**src/rtl/alu_mc_pkg.sv**
```systemverilog
// Shared opcodes, FSM state type and counter sizing for the multi-cycle ALU.
// The divider is built only when ALU_MC_DIV_EN is defined.
package alu_mc_pkg;

  localparam logic [3:0] ALU_AND  = 4'd0;
  localparam logic [3:0] ALU_OR   = 4'd1;
  localparam logic [3:0] ALU_ADD  = 4'd2;
  localparam logic [3:0] ALU_SUB  = 4'd3;
  localparam logic [3:0] ALU_SLT  = 4'd4;
  localparam logic [3:0] ALU_NOR  = 4'd5;
  localparam logic [3:0] ALU_XOR  = 4'd6;
  localparam logic [3:0] ALU_SLL  = 4'd7;
  localparam logic [3:0] ALU_SRL  = 4'd8;
  localparam logic [3:0] ALU_SRA  = 4'd9;
  localparam logic [3:0] ALU_MULU = 4'd10;
  localparam logic [3:0] ALU_DIVU = 4'd11;

  typedef enum logic {
    IDLE = 1'b0,
    RUN  = 1'b1
  } state_t;

  function automatic int iter_cnt_w(input int width);
    return $clog2(width) + 1;
  endfunction

endpackage

```
**src/rtl/alu_mc_iter.sv**
```systemverilog
// Iterative datapath shared by shift-add multiply and restoring divide.
// The restoring-divide step exists only when ALU_MC_DIV_EN is defined.
module alu_mc_iter
  import alu_mc_pkg::*;
#(
  parameter int WIDTH = 32
) (
  input  logic             clk_i,
  input  logic             rst_i,
  input  logic             load_i,
  input  logic             step_i,
  input  logic             div_i,
  input  logic [WIDTH-1:0] a_i,
  input  logic [WIDTH-1:0] b_i,
  output logic [WIDTH-1:0] lo_next_o,
  output logic [WIDTH-1:0] hi_next_o,
  output logic             last_o
);

  localparam int CW = iter_cnt_w(WIDTH);

  logic [WIDTH-1:0] lo_q, hi_q, b_q;
  logic [CW-1:0]    cnt_q;
  logic [WIDTH:0]   sum;

  always_ff @(posedge clk_i or posedge rst_i) begin
    if (rst_i) begin
      lo_q  <= '0;
      hi_q  <= '0;
      b_q   <= '0;
      cnt_q <= '0;
    end else if (load_i) begin
      lo_q  <= a_i;
      hi_q  <= '0;
      b_q   <= b_i;
      cnt_q <= '0;
    end else if (step_i) begin
      lo_q  <= lo_next_o;
      hi_q  <= hi_next_o;
      cnt_q <= cnt_q + 1'b1;
    end
  end

`ifdef ALU_MC_DIV_EN
  logic           div_q;
  logic [WIDTH:0] tmp, diff;

  always_ff @(posedge clk_i or posedge rst_i) begin
    if (rst_i)       div_q <= 1'b0;
    else if (load_i) div_q <= div_i;
  end
`else
  logic unused_div;
  assign unused_div = div_i;
`endif

  always_comb begin
    // Multiply: {hi,lo} shifts right while the multiplier drains out of lo.
    sum = {1'b0, hi_q} + (lo_q[0] ? {1'b0, b_q} : '0);
    {hi_next_o, lo_next_o} = {sum, lo_q[WIDTH-1:1]};
`ifdef ALU_MC_DIV_EN
    tmp  = {hi_q, lo_q[WIDTH-1]};
    diff = tmp - {1'b0, b_q};
    if (div_q) begin
      // With b = 0 every trial succeeds: quotient all ones, remainder = dividend.
      if (tmp >= {1'b0, b_q}) begin
        hi_next_o = diff[WIDTH-1:0];
        lo_next_o = {lo_q[WIDTH-2:0], 1'b1};
      end else begin
        hi_next_o = tmp[WIDTH-1:0];
        lo_next_o = {lo_q[WIDTH-2:0], 1'b0};
      end
    end
`endif
  end

  assign last_o = step_i && (cnt_q == CW'(WIDTH - 1));

endmodule

```
**src/rtl/alu_mc.sv**
```systemverilog
// Multi-cycle ALU: single-cycle logic/arith/shift ops, iterative MULU/DIVU.
// Define ALU_MC_DIV_EN to build DIVU; otherwise code 11 is reserved and DZ is 0.
module alu_mc
  import alu_mc_pkg::*;
#(
  parameter int WIDTH = 32
) (
  input  logic             CLK,
  input  logic             RST,
  input  logic             Start,
  input  logic [WIDTH-1:0] OP1,
  input  logic [WIDTH-1:0] OP2,
  input  logic [3:0]       ALUSel,
  output logic [WIDTH-1:0] Res,
  output logic [WIDTH-1:0] ResHi,
  output logic             Z,
  output logic             Busy,
  output logic             Done,
  output logic             Err,
  output logic             DZ,
  output state_t           dbg_state_o
);

  localparam int SW = $clog2(WIDTH);
`ifdef ALU_MC_DIV_EN
  localparam bit DIV_EN = 1'b1;
`else
  localparam bit DIV_EN = 1'b0;
`endif

  // Handshake: Start is sampled only while Busy=0; Done pulses for one cycle
  // when Res/ResHi/Z/Err/DZ change, and those outputs hold until the next Done.
  state_t           state_q, state_d;
  logic [WIDTH-1:0] res_q, res_d, reshi_q, reshi_d;
  logic             err_q, err_d, dz_q, dz_d, done_q, done_d, dzp_q, dzp_d;

  logic [WIDTH-1:0] sc_res, lo_next, hi_next;
  logic [SW-1:0]    shamt;
  logic             sc_err, is_mul, is_div, load, step, last;

  assign shamt  = OP2[SW-1:0];
  assign is_mul = (ALUSel == ALU_MULU);
  assign is_div = DIV_EN && (ALUSel == ALU_DIVU);

  always_comb begin
    sc_res = '0;
    sc_err = 1'b0;
    case (ALUSel)
      ALU_AND: sc_res = OP1 & OP2;
      ALU_OR:  sc_res = OP1 | OP2;
      ALU_ADD: sc_res = OP1 + OP2;
      ALU_SUB: sc_res = OP1 - OP2;
      ALU_SLT: sc_res = {{(WIDTH-1){1'b0}}, ($signed(OP1) < $signed(OP2))};
      ALU_NOR: sc_res = ~(OP1 | OP2);
      ALU_XOR: sc_res = OP1 ^ OP2;
      ALU_SLL: sc_res = OP1 << shamt;
      ALU_SRL: sc_res = OP1 >> shamt;
      ALU_SRA: sc_res = $unsigned($signed(OP1) >>> shamt);
      default: sc_err = !(is_mul || is_div);
    endcase
  end

  always_ff @(posedge CLK or posedge RST) begin
    if (RST) begin
      state_q <= IDLE;
      res_q   <= '0;
      reshi_q <= '0;
      err_q   <= 1'b0;
      dz_q    <= 1'b0;
      done_q  <= 1'b0;
      dzp_q   <= 1'b0;
    end else begin
      state_q <= state_d;
      res_q   <= res_d;
      reshi_q <= reshi_d;
      err_q   <= err_d;
      dz_q    <= dz_d;
      done_q  <= done_d;
      dzp_q   <= dzp_d;
    end
  end

  always_comb begin
    state_d = state_q;
    res_d   = res_q;
    reshi_d = reshi_q;
    err_d   = err_q;
    dz_d    = dz_q;
    dzp_d   = dzp_q;
    done_d  = 1'b0;
    load    = 1'b0;
    step    = 1'b0;
    case (state_q)
      IDLE: begin
        if (Start) begin
          if (is_mul || is_div) begin
            load    = 1'b1;
            state_d = RUN;
            dzp_d   = is_div && (OP2 == '0);
          end else begin
            res_d   = sc_res;
            reshi_d = '0;
            err_d   = sc_err;
            dz_d    = 1'b0;
            done_d  = 1'b1;
          end
        end
      end
      RUN: begin
        step = 1'b1;
        if (last) begin
          state_d = IDLE;
          res_d   = lo_next;
          reshi_d = hi_next;
          err_d   = 1'b0;
          dz_d    = dzp_q;
          done_d  = 1'b1;
        end
      end
      default: state_d = IDLE;
    endcase
  end

  alu_mc_iter #(.WIDTH(WIDTH)) u_iter (
    .clk_i     (CLK),
    .rst_i     (RST),
    .load_i    (load),
    .step_i    (step),
    .div_i     (is_div),
    .a_i       (OP1),
    .b_i       (OP2),
    .lo_next_o (lo_next),
    .hi_next_o (hi_next),
    .last_o    (last)
  );

  assign Res         = res_q;
  assign ResHi       = reshi_q;
  assign Z           = (res_q == '0);
  assign Busy        = (state_q == RUN);
  assign Done        = done_q;
  assign Err         = err_q;
  assign DZ          = dz_q;
  assign dbg_state_o = state_q;

endmodule
```
**config.mk**
```make
export PLATFORM = asap7
export DESIGN_NAME = alu_mc
export DESIGN_NICKNAME = d
export VERILOG_FILES = /design/src/rtl/alu_mc_pkg.sv /design/src/rtl/alu_mc_iter.sv /design/src/rtl/alu_mc.sv
export SDC_FILE = /design/constraint.sdc
export NUM_CORES = 1
export LEC_CHECK = 0
export BUFFER_PORTS_ARGS = -buffer_cell BUFx4_ASAP7_75t_R
export CAP_MARGIN = 15
export CORE_MARGIN = 2
export CORE_UTILIZATION = 60
export CORNER = WC
export DETAILED_ROUTE_END_ITERATION = 6
export GPL_TIMING_DRIVEN = 0
export PLACE_DENSITY = 0.8
export SYNTH_ARGS = -nofsm -noshare
export SYNTH_HDL_FRONTEND = slang
export SYNTH_HIERARCHICAL = 1
export SYNTH_MINIMUM_KEEP_SIZE = 0
export SYNTH_SLANG_ARGS = --single-unit
export TNS_END_PERCENT = 100
```
**constraint.sdc**
```tcl
# times in ps, capacitances in fF
create_clock -name CLK -period 1100 [get_ports CLK]
set_input_delay 220 -clock CLK [delete_from_list [all_inputs] [get_ports CLK]]
set_output_delay 220 -clock CLK [all_outputs]
set_load 1 [all_outputs]
```
* Yosys cells after proc, flatten, opt, wreduce, memory -nomap -nowiden
Cells that the tools add are included.
** Cells by class
- Add/subtract/negate cells :: 4
- Magnitude comparators :: 1
- Eq/ne operators :: 14
- Shift operators :: 3
- Multiplexer cells :: 34
- Bitwise logic cells :: 5
- Reduce and logical (&&, ||, !) cells :: 7
** Operators with widths (number)
- 32-bit two-way mux :: 11
- 32-bit one-hot mux with 10 select lines :: 1
- 32-bit one-hot mux with 2 select lines :: 2
- 32-bit by 33-bit adder with 33-bit output :: 1
- 32-bit adder :: 1
- 32-bit AND :: 1
- 32-bit zero test :: 1
- 32-bit < comparator :: 1
- 32-bit inverter :: 1
- 32-bit bitwise OR :: 1
- 32-bit by 5-bit left shift with 32-bit output :: 1
- 32-bit by 5-bit right shift with 32-bit output :: 1
- 32-bit by 5-bit >>> shifter with 32-bit output :: 1
- 32-bit subtractor :: 1
- 32-bit XOR :: 1
- 4-bit by 3-bit equality test with 1-bit output, second input constant :: 4
- 1-bit two-way mux :: 14
- 4-bit equality test, second input constant :: 3
- 6-bit two-way mux :: 2
- 10-bit OR reduction :: 1
- 4-bit by 2-bit equality test with 1-bit output, second input constant :: 2
- 1-bit one-hot mux with 2 select lines :: 4
- 6-bit by 1-bit adder with 6-bit output, second input constant :: 1
- 6-bit by 5-bit equality test with 1-bit output, second input constant :: 1
- 9 further kinds :: 10
** Word-level totals
- Bits in registers :: 170
- Bits of input ports :: 71
- Output and inout port bits :: 70
- Logic and storage cells :: 78

* Depth between registers and ports, before layout
Gate-level depths: netlist of the first run.
- Word-level depth :: 6
- Gate-level depth with buffers :: 18
- Mapped depth without buffers :: 16

* Cells and area by module
Netlist of the first run, hierarchy kept.
** By module, submodules not included
- alu_mc :: instances 1, cells an instance 1892, area an instance 210.521 sq um
- alu_mc_iter :: instances 1, cells an instance 1004, area an instance 129.689 sq um

* Least setup slack after synthesis of the first run
No wires, ideal clock.
- Kind :: in2reg
- Start :: input port OP1[7]
- End :: register res_q[0], in the netlist Res[0]
- Setup time :: 34.8 ps
- Data arrival time :: 915.5 ps
- Data required time :: 1065.2 ps
- Slack :: 149.7 ps
- Stages on the path :: 17
- Path buffers :: 1
- Cell sequence :: BUFx4f > XNOR2x2 > AND2x2 > OA211x2 > OAI21x1 > AND3x4 > OA21x2 > MAJx2 > MAJx2 > FAx1 > OR5x1 > AND4x1 > OA211x2 > OA211x2 > INVx1 > OA211x2 > AO21x1
** Between the ends
- Longest elaborated chain between the ends :: 5
** RTL lines
- start, declared :: RTL line alu_mc.sv:11 : input logic [WIDTH-1:0] OP1,
- 32-bit < comparator (tied with other cells) :: RTL line alu_mc.sv:53 : ALU_SLT: sc_res = {{(WIDTH-1){1'b0}}, ($signed(OP1) < $signed(OP2))};
- 32-bit one-hot mux with 10 select lines * :: RTL line alu_mc.sv:48 : case (ALUSel)
- 32-bit two-way mux * :: RTL line alu_mc.sv:96 : if (is_mul || is_div) begin
- 32-bit two-way mux * :: RTL line alu_mc.sv:95 : if (Start) begin
- 32-bit one-hot mux with 2 select lines * :: RTL line alu_mc.sv:93 : case (state_q)
- end signal, assigned :: RTL line alu_mc.sv:74 : res_q <= res_d;
- end, declared :: RTL line alu_mc.sv:34 : logic [WIDTH-1:0] res_q, res_d, reshi_q, reshi_d;
Mark *: on every way between the ends. The rest lies on a longest branch, timed or not. The select of a mux whose other input is x is not followed.
A chain may end at the register's enable or synchronous reset.

* Final worst setup path of the first run
- Start :: register state_q, in the netlist Busy
- End :: register res_q[12], in the netlist Res[12]
** Between the ends
- Longest elaborated chain between the ends :: 4
** RTL lines
- start, declared :: RTL line alu_mc.sv:33 : state_t state_q, state_d;
- start signal, assigned :: RTL line alu_mc.sv:73 : state_q <= state_d;
- 1-bit two-way mux :: RTL line alu_mc.sv:93
- 1-bit logical AND :: RTL line alu_mc_iter.sv:77 : assign last_o = step_i && (cnt_q == CW'(WIDTH - 1));
- net last :: RTL line alu_mc.sv:39 : logic sc_err, is_mul, is_div, load, step, last;
- 2-bit by 1-bit != test with 1-bit output (no source line)
- 3-bit AND reduction (no source line)
The timed path passes the listed nets, and every way through them passes these cells.

==> results_dict.tcl, run 1 <==
set metrics [dict create \
    status "finished clean" \
    synth.top_cell.area_share 0.1883 \
    yosys.area.top_type "DFFASRHQNx1" \
    wire_per_inst_microns 3.415 \
    cts_made_buffers 17 \
    num_antenna_cells 0 \
    synth.most_common_cell "AO21x1" \
    grt_pass1_vias 27787 \
    cp_cell_sequence "INVx3 > BUFx2 > BUFx2 > INVx1 > OR3x1 > OR3x1 > OR2x2 > NOR2x2 > AND2x2 > NOR2x1 > INVx1 > BUFx2 > BUFx3 > OAI21x1 > OAI22x1" \
    die_w_microns 27.81 \
    hpwl_mm 9.491 \
    drc 0 \
    power_density_mw_per_mm2 3947 \
    ys.flop_type "DFFASRHQNx1" \
    placed_area_sq_um 367.9 \
    crit_slowest_cell "DFFASRHQNx1" \
    place.port_buffers 137 \
    clock.fmax_mhz 950.7 \
    core-area_sq_um 558.1 \
    multi_input_area_sq_um 240.4 \
    htreeDepth 4 \
    ir_worst_vdd_v 0.001985 \
    timing.rr.start "Busy$_DFF_PP0_" \
    power.leakage_nw 3953 \
    min_period_ps 1052 \
    first_pass_iters 4 \
    finalCritPeriodShare 0.9563 \
    vias_per_cell 9.476 \
    register_area_sq_um 64.06 \
    drt_iter0_markers 942 \
    utilization 0.6737 \
    synthTopCellsByCount "AO21x1, BUFx2, INVx1" \
    synth.ff_latch_count 169 \
    p_total_mw 1.484 \
    relSlewSlack 0.4490 \
    yosysSeqAreaShare 0.1883 \
    wl_mm 11.65 \
    final_nets 3299 \
    vias 32324 \
    area.growth.synth_to_final_pct 10.53 \
    clk_latency_ps 118 \
    ant_nets 0 \
    drive_above_1_share 0.4285 \
    synth-async-reset-ratio 1.000 \
    dp_cells 3378 \
    syn_area_per_cell_sq_um 0.1175 \
    start_util 0.6096 \
    hold_buffers 0 \
    crit_path_start_kind "register" \
    wl_m3_mm 5.635 \
    cts_max_path_buffers 2 \
    overflow 0 \
    clk_pin_slew_ps 23 \
    hp-start "Res[3]$_DFFE_PP0P_" \
    critical_path_class "register to register" \
    synth_cells 2896 \
    hold_path.class "register to register" \
    fin_cells 3411 \
    synth.distinct_cells 49 \
    critPathMaxFanout 12 \
    cts_tree "done" \
    required_ps 1178 \
    crit_arrival_ps 1130 \
    synth_area_sq_um 340.2 \
    cts.sinks 169 \
    grt_util_all_layers 0.1736 \
    dieArea_sq_um 773.5 \
    hold_violations 0 \
    m2Wirelength_mm 3.183 \
    end_kind "register" \
    yosysWarnings 33 \
    synthTopCellsByArea "DFFASRHQNx1, OA211x2, AO21x1" \
    cts-root-buf "BUFx8" \
    rsz0062_at_grt "no" \
    design_area_sq_um 376.0 \
    slew_viol_final 0 \
    fill_cells 3081 \
    crit_family "buffers and inverters" \
    rows 87 \
    cp_common_cell "BUFx2" \
    grt_max_degree 39 \
    crit_buf_inv 7 \
    wl_m4_mm 2.000 \
    critPathMaxStageDelay_ps 105 \
    cap_viol_max_count 0 \
    grt_pass1_wl_mm 16.56 \
    crit_start "Busy$_DFF_PP0_" \
    die_h_microns 27.81 \
    whs_ps 88.45 \
    worstMarginPinSlew_ps 176.3 \
    setup_viol 0 \
    fin_skew_ps 9.899 \
    io_pins 141 \
    gp_congestion 0.7487 \
]
placed cells by master (no fill, tap or decap), drive strengths merged, types with 8 or more instances in the layout:
master     instances
OR3              122
XNOR2             96
AO31              28
XOR2              52
AND2             154
AND5              12
NAND3             10
DFFASRHQN        169
TIEHI            169
OAI21             62
NOR2             102
AOI221            21
AO32              81
OA211            232
INV              258
AOI21             44
OR2               47
OR4               19
OAI22             29
BUF              478
NAND2            231
MAJ               68
AOI211            24
AO221             42
AO22              18
OA21             164
AO211             13
OA22              11
AND3             100
AOI22             21
AO21             270
NOR3              13
OA31               8
AND4              47
layout make-up:
cell class,count,area share
Buffer,318,0.06568
Multi-Input combinational cell,2158,0.6394
Timing Repair Buffer,142,0.04079
Sequential cell,169,0.1704
Clock inverter,14,0.006437
Tie cell,170,0.01978
Inverter,248,0.02939
Clock buffer,18,0.01466
Tap cell,174,0.01349
report_power, final:
part	switching [mW]	internal (mW)
registers	0.0477	0.222
clock network	0.0709	0.0916
logic	0.525	0.523
cells by family (layout without fill, tap and decap cells):
kind of cell,count (synthesis),count (layout),synth area share
adder cells (fa/ha/maj),72,72,0.02863
AO/OA/AOI/OAI,1078,1078,0.3768
buffers and inverters,566,740,0.1048
other,3,170,0.0003857
AND/OR/NAND/NOR,860,860,0.2312
flip-flops,169,169,0.1883
XOR/XNOR,148,148,0.06990
worst paths after layout:
path / endpoint / slack, ps / depth (start not counted)
hold / removal: Res[3]$_DFFE_PP0P_ / 88 / 1
setup reg to reg: Res[12]$_DFFE_PP0P_ / 48 / 15
min in group asynchronous: ResHi[29]$_DFFE_PP0P_ / 134 / 2
hold reg to reg: Res[3]$_DFFE_PP0P_ / 88 / 1
setup / recovery: Res[12]$_DFFE_PP0P_ / 48 / 15
max in group asynchronous: u_iter/lo_q[0]$_DFFE_PP0P_ / 777 / 4
routing by layer:
| layer | GRT usage | share of wire |
|---|---|---|
| M2 | 0.3492 | 0.27 |
| M3 | 0.3631 | 0.48 |
| M4 | 0.06286 | 0.17 |
| M5 | 0.07051 | 0.069 |
| M6 | 0 | 0.00094 |
| M7 | 0.001592 | 0.00094 |
per-stage QoR:
stage | setup slack (ps) | TNS, ps
final | 48.09 | 0
after global routing | 33.43 | 0
after CTS | 3.284 | 0
after detailed placement | -94.44 | -1272
after global placement | -89.23 | -1070
after floorplan | 149.7 | 0
sequential cells by signal (all words and copies together) (netlist names):
| register | flops |
|---|---|
| u_iter/b_q | 32 |
| Res | 32 |
| ResHi | 32 |
| Err | 1 |
| u_iter/hi_q | 32 |
| u_iter/cnt_q | 6 |
| u_iter/lo_q | 32 |
| Done | 1 |
| Busy | 1 |
repair_timing:
item | CTS | global route
pin swaps | 0 | 0
setup buffers | 0 | 1
gates resized for setup | 2 | 1
setup endpoints to repair | 39 | 7
No activity file was read; power rests on OpenSTA's default activity.
==> inputs of run 2 (changes only) <==
--- a/config.mk
+++ b/config.mk
@@ -10,6 +10,7 @@
 export CORE_MARGIN = 2
 export CORE_UTILIZATION = 60
 export CORNER = WC
+export CTS_BUF_LIST = BUFx16f_ASAP7_75t_R
 export DETAILED_ROUTE_END_ITERATION = 6
 export GPL_TIMING_DRIVEN = 0
 export PLACE_DENSITY = 0.8
==> constraint.sdc (replaced) <==
# times in ps, capacitances in fF
create_clock -name CLK -period 1160 [get_ports CLK]
set_input_delay 232 -clock CLK [delete_from_list [all_inputs] [get_ports CLK]]
set_output_delay 232 -clock CLK [all_outputs]
set_load 1 [all_outputs]
==> run 2 against run 1 <==
  * Final cell count hardly changed
  * Core utilization hardly changed
  * Total power is 5.3% lower
  * Die area stayed put
  * Register-to-register slack worse by 5 ps
  * Global-route usage hardly changed
  * Clock-buffer cell count is 1 lower
  * Sequential cell count stayed put
  * Setup slack worse by 4.8 ps
==> results_dict.tcl, run 2 (synthesized netlist as in run 1, its figures left out) <==
set metrics [dict create \
    status "finished clean" \
    dp_cells 3378 \
    grt_max_degree 39 \
    design_area_sq_um 375.9 \
    min_period_ps 1117 \
    placed_area_sq_um 367.9 \
    cts_made_buffers 17 \
    final_cell_mix "AO21x1, BUFx2, INVx1" \
    required_ps 1208 \
    power_density_mw_per_mm2 3740 \
    worstMarginPinSlew_ps 170.8 \
    num_antenna_cells 0 \
    finalCritPeriodShare 0.9626 \
    die_w_microns 27.81 \
    crit_path_start_kind "register" \
    setup_slack_ps 43.33 \
    cts.sinks 169 \
    area.growth.synth_to_final_pct 10.50 \
    vias 32291 \
    final_nets 3298 \
    clock.fmax_mhz 895.5 \
    hold_path.class "register to register" \
    vias_per_cell 9.470 \
    relSlewSlack 0.4661 \
    dieArea_sq_um 773.5 \
    cts_tree "done" \
    end_kind "register" \
    drive_above_1_share 0.4283 \
    critPathMaxFanout 12 \
    core-area_sq_um 558.1 \
    start_util 0.6096 \
    whs_ps 88.21 \
    critPathMaxStageDelay_ps 135 \
    fin_cells 3410 \
    ant_nets 0 \
    drt_iter0_markers 970 \
    hold_violations 0 \
    gp_congestion 0.7487 \
    setup_viol 0 \
    rsz0062_at_grt "no" \
    crit_buf_inv 7 \
    io_pins 141 \
    clk_latency_ps 91 \
    power.leakage_nw 3952 \
    overflow 0 \
    cp_cell_sequence "INVx2 > BUFx2 > BUFx2 > INVx1 > OR3x1 > OR3x1 > OR2x2 > NOR2x2 > AND2x2 > NOR2x1 > INVx1 > BUFx2 > BUFx3 > OAI21x1 > OAI22x1" \
    ir_worst_vdd_v 0.001871 \
    rows 87 \
    hpwl_mm 9.491 \
    crit_arrival_ps 1165 \
    fill_cells 3077 \
    final_common_cell "AO21x1" \
    fin_skew_ps 9.702 \
    grt_pass1_wl_mm 16.56 \
    crit_family "buffers and inverters" \
    utilization 0.6736 \
    wire_per_inst_microns 3.416 \
    cp_common_cell "BUFx2" \
    slew_viol_final 0 \
    cts_max_path_buffers 2 \
    die_h_microns 27.81 \
    cap_viol_max_count 0 \
    grt_pass1_vias 27788 \
    place.port_buffers 137 \
    grt_util_all_layers 0.1736 \
    cts-root-buf "BUFx16f" \
    crit_slowest_cell "DFFASRHQNx1" \
    first_pass_iters 4 \
    critical_path_class "register to register" \
    wl_mm 11.65 \
    drc 0 \
    clk_pin_slew_ps 20 \
    htreeDepth 4 \
    preCtsSetupSlack_ps -34.44 \
]
## run 2: cell types whose count changed in the layout (fill, tap and decap cells not counted)
cell / previous run / this run
BUFx10: 1 / 0
BUFx16f: 20 / 21
BUFx2: 269 / 268
BUFx8: 1 / 0
INVx2: 7 / 9
INVx3: 3 / 2
## run 2: routing by layer
| layer | GRT usage | part of all wire | vias up | routed length, microns |
|---|---|---|---|---|
| M7 | 0.001592 | 0.00094 | - | 11 |
| M5 | 0.06917 | 0.067 | 20 | 785 |
| M3 | 0.3639 | 0.49 | 3842 | 5650 |
| M6 | 0 | 0.0015 | 4 | 17 |
| M4 | 0.06346 | 0.17 | 602 | 2003 |
| M2 | 0.3488 | 0.27 | 16955 | 3181 |
| M1 | - | - | 10868 | - |
## run 2: report_power, final
group          switching [mW]  internal (mW)
sequential             0.0459          0.210
combinational           0.497          0.496
clock                  0.0674         0.0856
## run 2: path summary, 6_finish.rpt
kind                                               to                from  slack, ps  cells past startpoint
min reg2reg                        Res[3]$_DFFE_PP0P_  Res[3]$_DFFE_PP0P_         88                      1
max                               Res[12]$_DFFE_PP0P_      Busy$_DFF_PP0_         43                     15
max reg2reg                       Res[12]$_DFFE_PP0P_      Busy$_DFF_PP0_         43                     15
min                                Res[3]$_DFFE_PP0P_  Res[3]$_DFFE_PP0P_         88                      1
max in group asynchronous  u_iter/hi_q[0]$_DFFE_PP0P_                 RST        800                      4
min in group asynchronous       ResHi[29]$_DFFE_PP0P_                 RST        177                      2
## run 2: worst reg2reg max path, stage by stage, from the launching register on
cell and delay, ps:
DFFASRHQNx1 135, INVx2 82, BUFx2 91, BUFx2 70, INVx1 72, OR3x1 86, OR3x1 64, OR2x2 50
NOR2x2 55, AND2x2 64, NOR2x1 41, INVx1 58, BUFx2 78, BUFx3 76, OAI21x1 33, OAI22x1 25
## run 2: repair_timing
action | 4_1_cts | 5_1_grt
pin swaps | 0 | 0
setup buffers | 0 | 0
hold buffers | 0 | 0
endpoints found under the hold margin | 0 | 0
gates resized for setup | 1 | 1
endpoints found under the setup margin | 7 | 6
## run 2: area by class of cell
class                   count  area, sq um  share of cell area
plain buffers             318        24.70             0.06570
inverters                 248        11.04             0.02936
flip-flops and latches    169        64.06              0.1704
tie cells                 170        7.436             0.01978
repair buffers            141        15.27             0.04061
clock inverters            15        2.479            0.006593
multi-input cells        2158        240.4              0.6395
clock buffers              17        5.453             0.01451
well taps                 174        5.074             0.01350
## run 2: per-stage QoR
| step | total power, mW | TNS (ps) |
|---|---|---|
| after detailed placement | 1.232 | -209.2 |
| final | 1.406 | 0 |
| after global routing | 1.438 | 0 |
| after global placement | 1.218 | -165.5 |
| after CTS | 1.387 | 0 |
| after floorplan | 1.064 | 0 |
==> inputs of run 3 (changes only) <==
--- a/config.mk
+++ b/config.mk
@@ -7,13 +7,15 @@
 export LEC_CHECK = 0
 export BUFFER_PORTS_ARGS = -buffer_cell BUFx4_ASAP7_75t_R
 export CAP_MARGIN = 15
+export CELL_PAD_IN_SITES_DETAIL_PLACEMENT = 1
+export CELL_PAD_IN_SITES_GLOBAL_PLACEMENT = 2
 export CORE_MARGIN = 2
-export CORE_UTILIZATION = 60
+export CORE_UTILIZATION = 41
 export CORNER = WC
 export CTS_BUF_LIST = BUFx16f_ASAP7_75t_R
 export DETAILED_ROUTE_END_ITERATION = 6
 export GPL_TIMING_DRIVEN = 0
-export PLACE_DENSITY = 0.8
+export PLACE_DENSITY = 0.93
 export SYNTH_ARGS = -nofsm -noshare
 export SYNTH_HDL_FRONTEND = slang
 export SYNTH_HIERARCHICAL = 1
==> run 3 against run 2 <==
  * Sequential power grew 2%
  * Critical path depth is the same
  * Final cell count grew 2.7%
==> results_dict.tcl, run 3 (synthesized netlist as in run 1, its figures left out) <==
set metrics [dict create \
    status "finished clean" \
    wire_per_inst_microns 3.759 \
    die_w_microns 32.81 \
    num_antenna_cells 0 \
    area.growth.synth_to_final_pct 11.16 \
    hpwl_mm 10.86 \
    vias_per_cell 9.197 \
    finalCritPeriodShare 0.9585 \
    cts_max_path_buffers 2 \
    slew_viol_final 0 \
    wl_m3_mm 6.576 \
    whs_ps 97.43 \
    crit_start "Busy$_DFF_PP0_" \
    required_ps 1210 \
    htreeDepth 4 \
    power_density_mw_per_mm2 3734 \
    final_common_cell "AO21x1" \
    cap_viol_max_count 0 \
    clk_latency_ps 88 \
    relSlewSlack 0.4340 \
    final_nets 3299 \
    final_cell_mix "AO21x1, BUFx2, INVx1" \
    critical_path_class "register to register" \
    cts_tree "done" \
    ant_nets 0 \
    critPathMaxFanout 12 \
    fin_skew_ps 8.516 \
    rsz0062_at_grt "no" \
    grt_pass1_wl_mm 18.43 \
    hold_path.class "register to register" \
    worstMarginPinSlew_ps 181.1 \
    hold_violations 0 \
    wl_m4_mm 1.643 \
    grt_max_degree 36 \
    place.port_buffers 137 \
    first_pass_iters 4 \
    wl_mm 13.17 \
    crit_arrival_ps 1162 \
    setup_slack_ps 48.18 \
    m2Wirelength_mm 4.277 \
    drive_above_1_share 0.4280 \
    setup_viol 0 \
    end_kind "register" \
    ir_worst_vdd_v 0.001718 \
    min_period_ps 1112 \
    start_util 0.4138 \
    p_total_mw 1.412 \
    register_area_sq_um 64.06 \
    crit_path_start_kind "register" \
    hp-start "Res[23]$_DFFE_PP0P_" \
    grt_pass1_vias 28488 \
    power.leakage_nw 3946 \
    cts-root-buf "BUFx16f" \
    preCtsSetupSlack_ps -48.95 \
    grt_util_all_layers 0.1408 \
    rows 106 \
    cts_made_buffers 17 \
    clk_pin_slew_ps 19 \
    fill_cells 5632 \
    cts.sinks 169 \
    dieArea_sq_mm 0.001076 \
    gp_congestion 0.7037 \
    overflow 0 \
    io_pins 141 \
    postCtsSetupBuffers 0 \
    timing.rr.start "Busy$_DFF_PP0_" \
    die_h_microns 32.81 \
    vias 32208 \
    multi_input_area_sq_um 240.4 \
    clock.fmax_mhz 899.4 \
    drc 0 \
    core-area_sq_um 822.2 \
    drt_iter0_markers 766 \
]
[run 3: cell types whose count changed in the layout (fill, tap and decap cells not counted), sizes merged]
cell | before | now
BUF | 476 | 477
CKINVDC | 4 | 3
[run 3: final cells by class]
cell class	instances	share of cell area
buffer	318	0.06531
clock buffer	17	0.01442
clock inverter	14	0.004858
inverter	248	0.02922
multi-input combinational	2158	0.6358
sequential	169	0.1694
tap	266	0.02051
tie	170	0.01966
timing repair buffer	142	0.04083
[run 3: report_power, final]
group	total [mW]	internal, mW	leakage [nW]	switching [mW]
Clock	0.145	0.0833	139	0.0619
Sequential	0.261	0.210	418	0.0498
Combinational	1.01	0.496	3390	0.506
[run 3: what timing repair did]
action | in CTS | in global routing
endpoints found under the setup margin | 9 | 7
hold buffers | 0 | 0
resized for setup | 1 | 2
hold endpoints to repair | 0 | 0
[run 3: worst max-delay path, stage by stage (launching register included)]
cell and delay (ps):
DFFASRHQNx1 148, INVx3 73, BUFx2 83, BUFx2 67
INVx1 75, OR3x1 87, OR3x1 66, OR2x2 51
NOR2x2 55, AND2x2 60, NOR2x1 38, INVx1 55
BUFx2 73, BUFx3 71, OAI21x1 31, OAI22x1 25
[run 3: worst paths after layout]
kind | to | slack, ps | depth (start not counted)
max in group asynchronous | u_iter/lo_q[2]$_DFFE_PP0P_ | 794 | 4
min in group asynchronous | ResHi[27]$_DFFE_PP0P_ | 169 | 2
worst max-delay path | Res[19]$_DFFE_PP0P_ | 48 | 15
worst min-delay path | Res[23]$_DFFE_PP0P_ | 97 | 1
worst min register to register | Res[23]$_DFFE_PP0P_ | 97 | 1
worst max register to register | Res[19]$_DFFE_PP0P_ | 48 | 15
[run 3: metal layers]
metal / GRT usage / vias up / share of wire
M1: - / 10870 / -
M2: 0.2959 / 18172 / 0.32
M3: 0.3006 / 2754 / 0.50
M4: 0.04031 / 404 / 0.12
M5: 0.04566 / 6 / 0.050
M6: 0 / 2 / 0.00015
M7: 0 / - / 0.00015
[run 3: metrics by stage]
step	instances	cell area, sq um	util	setup TNS, ps
after CTS	3502	378.1	0.4599	0
after floorplan	3063	347.5	-	0
after global placement	3466	369.3	0.4491	-183.6
after detailed placement	3471	370.8	0.4510	-327.5
final	3502	378.2	0.4599	0
after global routing	3502	378.2	0.4599	0
